$ cat src/rtl/idct_mac_sequencer_if.sv
// rtl/idct_mac_sequencer_if.sv - control/address bundle between the IDCT sequencer and the MAC datapath
// stall exists only when IDCT_SEQ_STALL_EN is defined.
interface idct_mac_sequencer_if #(
    parameter int AW = 6
);
    logic          start;
`ifdef IDCT_SEQ_STALL_EN
    logic          stall;
`endif
    logic          busy;
    logic          done;
    logic          pass;
    logic          mac_en;
    logic          mac_clr;
    logic          wr_en;
    logic [AW-1:0] rd_addr;
    logic [AW-1:0] coef_addr;
    logic [AW-1:0] wr_addr;

`ifdef IDCT_SEQ_STALL_EN
    modport master (
        input  start, stall,
        output busy, done, pass, mac_en, mac_clr, wr_en, rd_addr, coef_addr, wr_addr
    );
    modport slave (
        output start, stall,
        input  busy, done, pass, mac_en, mac_clr, wr_en, rd_addr, coef_addr, wr_addr
    );
`else
    modport master (
        input  start,
        output busy, done, pass, mac_en, mac_clr, wr_en, rd_addr, coef_addr, wr_addr
    );
    modport slave (
        output start,
        input  busy, done, pass, mac_en, mac_clr, wr_en, rd_addr, coef_addr, wr_addr
    );
`endif
endinterface

$ cat src/rtl/idct_mac_sequencer.sv
// rtl/idct_mac_sequencer.sv - two-pass (ROW then COL) address/control sequencer for the shared 8-tap IDCT MAC
// Optional freeze input enabled by IDCT_SEQ_STALL_EN.
module idct_mac_sequencer #(
    parameter int N       = 8,
    parameter int MAC_LAT = 2,
    parameter int AW      = 6
) (
    input  logic                  clk,
    input  logic                  rst,
    idct_mac_sequencer_if.master  bus
);
    localparam int LW = $clog2(N);
    localparam int DW = (MAC_LAT > 1) ? $clog2(MAC_LAT) : 1;
    localparam logic [LW-1:0] N_LAST = LW'(N - 1);
    localparam logic [DW-1:0] D_LAST = DW'((MAC_LAT > 0) ? MAC_LAT - 1 : 0);

    typedef enum logic [2:0] {
        S_IDLE,
        S_MAC,
        S_DRAIN,
        S_WRITE,
        S_DONE
    } state_t;

    state_t        state_q, state_d;
    logic [LW-1:0] r_q, r_d;
    logic [LW-1:0] k_q, k_d;
    logic [LW-1:0] n_q, n_d;
    logic [DW-1:0] d_q, d_d;
    logic          pass_q, pass_d;
    logic          stalled;

`ifdef IDCT_SEQ_STALL_EN
    assign stalled = bus.stall;
`else
    assign stalled = 1'b0;
`endif

    always_ff @(posedge clk or posedge rst) begin
        if (rst) begin
            state_q <= S_IDLE;
            r_q     <= '0;
            k_q     <= '0;
            n_q     <= '0;
            d_q     <= '0;
            pass_q  <= 1'b0;
        end else begin
            state_q <= state_d;
            r_q     <= r_d;
            k_q     <= k_d;
            n_q     <= n_d;
            d_q     <= d_d;
            pass_q  <= pass_d;
        end
    end

    // Loop nest is pass{r{k{n}}}; n stays at N-1 through DRAIN/WRITE so read addresses hold.
    always_comb begin
        state_d = state_q;
        r_d     = r_q;
        k_d     = k_q;
        n_d     = n_q;
        d_d     = d_q;
        pass_d  = pass_q;
        if (!stalled) begin
            case (state_q)
                S_IDLE: begin
                    if (bus.start) begin
                        state_d = S_MAC;
                        r_d     = '0;
                        k_d     = '0;
                        n_d     = '0;
                        d_d     = '0;
                        pass_d  = 1'b0;
                    end
                end
                S_MAC: begin
                    if (n_q == N_LAST) begin
                        if (MAC_LAT > 0) begin
                            state_d = S_DRAIN;
                            d_d     = '0;
                        end else begin
                            state_d = S_WRITE;
                        end
                    end else begin
                        n_d = n_q + 1'b1;
                    end
                end
                S_DRAIN: begin
                    if (d_q == D_LAST) begin
                        state_d = S_WRITE;
                    end else begin
                        d_d = d_q + 1'b1;
                    end
                end
                S_WRITE: begin
                    state_d = S_MAC;
                    n_d     = '0;
                    k_d     = k_q + 1'b1;
                    if (k_q == N_LAST) begin
                        r_d = r_q + 1'b1;
                        if (r_q == N_LAST) begin
                            if (!pass_q) begin
                                pass_d = 1'b1;
                            end else begin
                                state_d = S_DONE;
                            end
                        end
                    end
                end
                S_DONE: begin
                    state_d = S_IDLE;
                end
                default: begin
                    state_d = S_IDLE;
                end
            endcase
        end
    end

    assign bus.busy      = (state_q == S_MAC) || (state_q == S_DRAIN) || (state_q == S_WRITE);
    assign bus.done      = (state_q == S_DONE) && !stalled;
    assign bus.pass      = pass_q;
    assign bus.mac_en    = (state_q == S_MAC) && !stalled;
    assign bus.mac_clr   = (state_q == S_MAC) && !stalled && (n_q == '0);
    assign bus.wr_en     = (state_q == S_WRITE) && !stalled;
    // Write address swaps row/column so the second pass reads the transpose.
    assign bus.rd_addr   = AW'({r_q, n_q});
    assign bus.coef_addr = AW'({k_q, n_q});
    assign bus.wr_addr   = AW'({k_q, r_q});
endmodule

$ cat src/flat_wrapper.sv
// flat-port wrapper written by rule: the top's interface ports become plain ports
module idct_mac_sequencer_flat 
#(
    parameter int N       = 8,
    parameter int MAC_LAT = 2,
    parameter int AW      = 6
)
  (clk, rst, bus_start, bus_busy, bus_done, bus_pass, bus_mac_en, bus_mac_clr, bus_wr_en, bus_rd_addr, bus_coef_addr, bus_wr_addr);
  idct_mac_sequencer_if #(.AW(AW)) bus_i ();
  input  logic clk;
  input  logic rst;
  input wire logic [$bits(bus_i.start)-1:0] bus_start;
  output wire logic [$bits(bus_i.busy)-1:0] bus_busy;
  output wire logic [$bits(bus_i.done)-1:0] bus_done;
  output wire logic [$bits(bus_i.pass)-1:0] bus_pass;
  output wire logic [$bits(bus_i.mac_en)-1:0] bus_mac_en;
  output wire logic [$bits(bus_i.mac_clr)-1:0] bus_mac_clr;
  output wire logic [$bits(bus_i.wr_en)-1:0] bus_wr_en;
  output wire logic [$bits(bus_i.rd_addr)-1:0] bus_rd_addr;
  output wire logic [$bits(bus_i.coef_addr)-1:0] bus_coef_addr;
  output wire logic [$bits(bus_i.wr_addr)-1:0] bus_wr_addr;
  assign bus_i.start = bus_start;
  assign bus_busy = bus_i.busy;
  assign bus_done = bus_i.done;
  assign bus_pass = bus_i.pass;
  assign bus_mac_en = bus_i.mac_en;
  assign bus_mac_clr = bus_i.mac_clr;
  assign bus_wr_en = bus_i.wr_en;
  assign bus_rd_addr = bus_i.rd_addr;
  assign bus_coef_addr = bus_i.coef_addr;
  assign bus_wr_addr = bus_i.wr_addr;
  idct_mac_sequencer #(.N(N), .MAC_LAT(MAC_LAT), .AW(AW)) u_core (.clk(clk), .rst(rst), .bus(bus_i));
endmodule
$ cat config.mk
export PLATFORM = ihp-sg13g2
export DESIGN_NAME = idct_mac_sequencer_flat
export DESIGN_NICKNAME = d
export VERILOG_FILES = /design/src/rtl/idct_mac_sequencer_if.sv /design/src/rtl/idct_mac_sequencer.sv /design/src/flat_wrapper.sv
export SDC_FILE = /design/constraint.sdc
export NUM_CORES = 1
export LEC_CHECK = 0
export BUFFER_PORTS_ARGS = -buffer_cell sg13g2_buf_2
export CAP_MARGIN = 20
export CORE_AREA = 25 25 88 91
export DETAILED_ROUTE_END_ITERATION = 6
export DIE_AREA = 0 0 113 116
export SYNTH_ARGS = -nofsm -noshare
export SYNTH_HDL_FRONTEND = slang
export SYNTH_SLANG_ARGS = --single-unit
$ cat constraint.sdc
create_clock -name clk -period 1.2 [get_ports clk]
set_input_delay 0.06 -clock clk [delete_from_list [all_inputs] [get_ports clk]]
set_output_delay 0.06 -clock clk [all_outputs]
set_load 0.03 [all_outputs]
==> metrics.txt <==
status=complete, no violations; hold depth=4; nets=~130; max cap viols=0; Diodes inserted=0; Clock transition at path regs=approximately 0.08 ns; Net Sw Frac=between 30% and 40%; wire per inst=about 24 um; multi-input logic area=about 600 um2; Total Power=around 1900 uW; CTS buffer count=3; Mapped Cells=98; initial antenna violation count=0; Period Utilization, post-route=between 80% and 90%; share of layout cells above drive strength 1=between 20% and 30%; Well Taps=0; Setup Buffers After CTS=0; area post-placement=between 1500 and 2000 um2; wirelength, routed=a little under 3 mm; root buffer cell=buf_2; Mapped Nets=about 100; critical path data arrival time=1.00 ns; RSZ-0062 raised after global routing=no; Post-synth top cells=dfrbpq_1, inv_1, buf_1, o21ai_1, a21oi_1; Yosys reg bits=14; Residual DRC=0; Max IR drop VDD=roughly 6.9 mV; Clock Path Buffers=2; vias in the first global route=693; Antenna Violating Nets Remaining=0; sequential power share=between 40% and 50%; HPWL Detailed=2.44 mm; Crit Path Category=register to output port; reg2reg path depth=4; Metal2 Routed Length=approximately 1.7 mm; Metal3 WL=about 1.1 mm; Int Pwr=1160 uW; Critical Path End Type=output port; pin count of the biggest net entering global routing=9; Core Area=around 4000 um2; Synth area leaders=dfrbpq_1, o21ai_1, a21oi_1, buf_8, buf_1; Slew @ Worst Pin=about 0.3 ns; hold path start=bus_start; Most used DFF post-synth=dfrbpq_1; Fillers=269; final instance area=1660 um2; end of the worst hold path=u_core.d_q; Static Leakage=0.151 uW; via count=698; Startpoint Class=register; die height=between 100 and 150 um; Horiz. Die Dim=about 110 um; first-pass GRT wire length=between 4 and 5 mm; Clock Power Share=7.6%; port bufs=26; Post-Route Utilization=between 40% and 50%; Final TNS setup=0 ns; final slew viol count=0; Comb power frac=42.5%; sequential cell area=roughly 700 um2; Syn-to-layout area delta=11.6%; Crit path required time=around 1.1 ns; Final Critical Period=~1.1 ns; gpl congestion=slightly below 0.5; count leader, synth=dfrbpq_1; Total Routing Usage GR=under 10%; Synth top area share=a little under half; flop2flop setup slack=between 0.2 and 0.25 ns; switching power total=around 730 uW; P per Cell Area=approximately 1100 nW/um2; Metal4 wire len=between 60 and 70 um; max_slew headroom=a little under 90%; FP Rows=17; reg-to-reg endpoint=u_core.bus.pass; Yosys cell types=25; Fmax achieved=around 0.94 GHz; Ys Warns=1; Clock Skew=between 0.005 and 0.006 ns; Reg2Reg Launch Point=u_core.k_q[0]; grt ovf=0; H-tree Lvls=1; Initial Utilization=between 30% and 40%; Final setup viols=0; Top-Level Pins=27; HP Class=input pin to register; Syn Area/Cell=15.2 um2; dominant cell type by area after synthesis=dfrbpq_1; Post-Place Worst Slack=between 0.2 and 0.25 ns; Clock Latency Late Sink=between 0.15 and 0.2 ns; CTS tree=done; peak fanout along the critical path=5; DRT Pass-1 Iters=4; Syn Std Cell Area=~1500 um2; setup ws final=about 0.14 ns; sequential area share after synthesis=46.0%; final hold violation count=0; DRT iter0 DRCs=56; max-fanout violation count=0; PostCTS Resize Cnt=0; Die Area=between 10000 and 15000 um2; CTS sink count=14; via/cell ratio=roughly 5.7; Hold-fix buffers, CTS=0
-- cell families after synthesis --
group / Yosys count / share of synthesized area [%]
DFF: 14 / 46.0
muxes: 1 / 1.34
xor gates and xnor gates: 3 / 2.92
and+or+nand+nor: 38 / 23.9
AOI/OAI and AO/OA: 19 / 12.1
buffers and inverters: 23 / 13.8
-- placed cells by master (no fill, tap or decap), types with 3 or more instances in the layout --
cell,count
nand2_1,4
buf_2,30
nor2_1,7
inv_1,10
nand3b_1,3
nand3_1,5
buf_1,7
o21ai_1,9
nor3_1,5
nand2b_1,4
dfrbpq_1,14
a21oi_1,8
-- worst max-delay path: stages, from the launching register on --
cell and delay (ns):
dfrbpq_1 0.24, nor2b_1 0.17, nand2b_1 0.13, nor4_1 0.13, buf_2 0.16
-- flip-flops by register name, indices dropped and copies added, names as in the netlist --
signal	cells
u_core.n_q	3
u_core.k_q	3
u_core.d_q	1
u_core.r_q	3
u_core.bus.pass	1
u_core.state_q	3
-- worst max-delay path by stage --
stage	from	endpoint	slack, ns
after floorplan	u_core.k_q[0]	u_core.bus.pass	0.25
after global placement	u_core.k_q[0]	u_core.bus.pass	0.26
after detailed placement	u_core.k_q[0]	u_core.bus.pass	0.23
after CTS	u_core.state_q[0]	bus_mac_clr	0.14
after global routing	u_core.state_q[0]	bus_mac_clr	0.07
final	u_core.state_q[0]	bus_mac_clr	0.14
-- routing by layer --
metal | global-route usage [%] | up-vias | share of wire (%)
Metal1 | - | 375 | -
Metal2 | 9.28 | 310 | 60
Metal3 | 4.20 | 13 | 38
Metal4 | 0 | 0 | 2.3
Metal5 | 0 | - | 0
-- power by group through the flow --
stage               clock (uW)  combinational, uW  sequential (uW)
floorplan                    0                520             1030
global placement             0                809              950
detailed placement           0                815              961
CTS                        147                822              943
global route               164                876              968
finish                     144                804              945
-- metrics by stage --
step                      hold WS (ns)  instances
after floorplan                  0.248         98
after global placement           0.292        119
after detailed placement         0.305        119
after CTS                        0.140        122
after global routing             0.145        122
final                            0.152        122
-- final cells by class --
class / count / share of cell area (%)
Inverter: 10 / 3.28
Timing Repair Buffer: 34 / 17.8
Multi-Input combinational cell: 61 / 36.0
Sequential cell: 14 / 41.3
Clock buffer: 3 / 1.64
No activity file was read; power rests on OpenSTA's default activity.
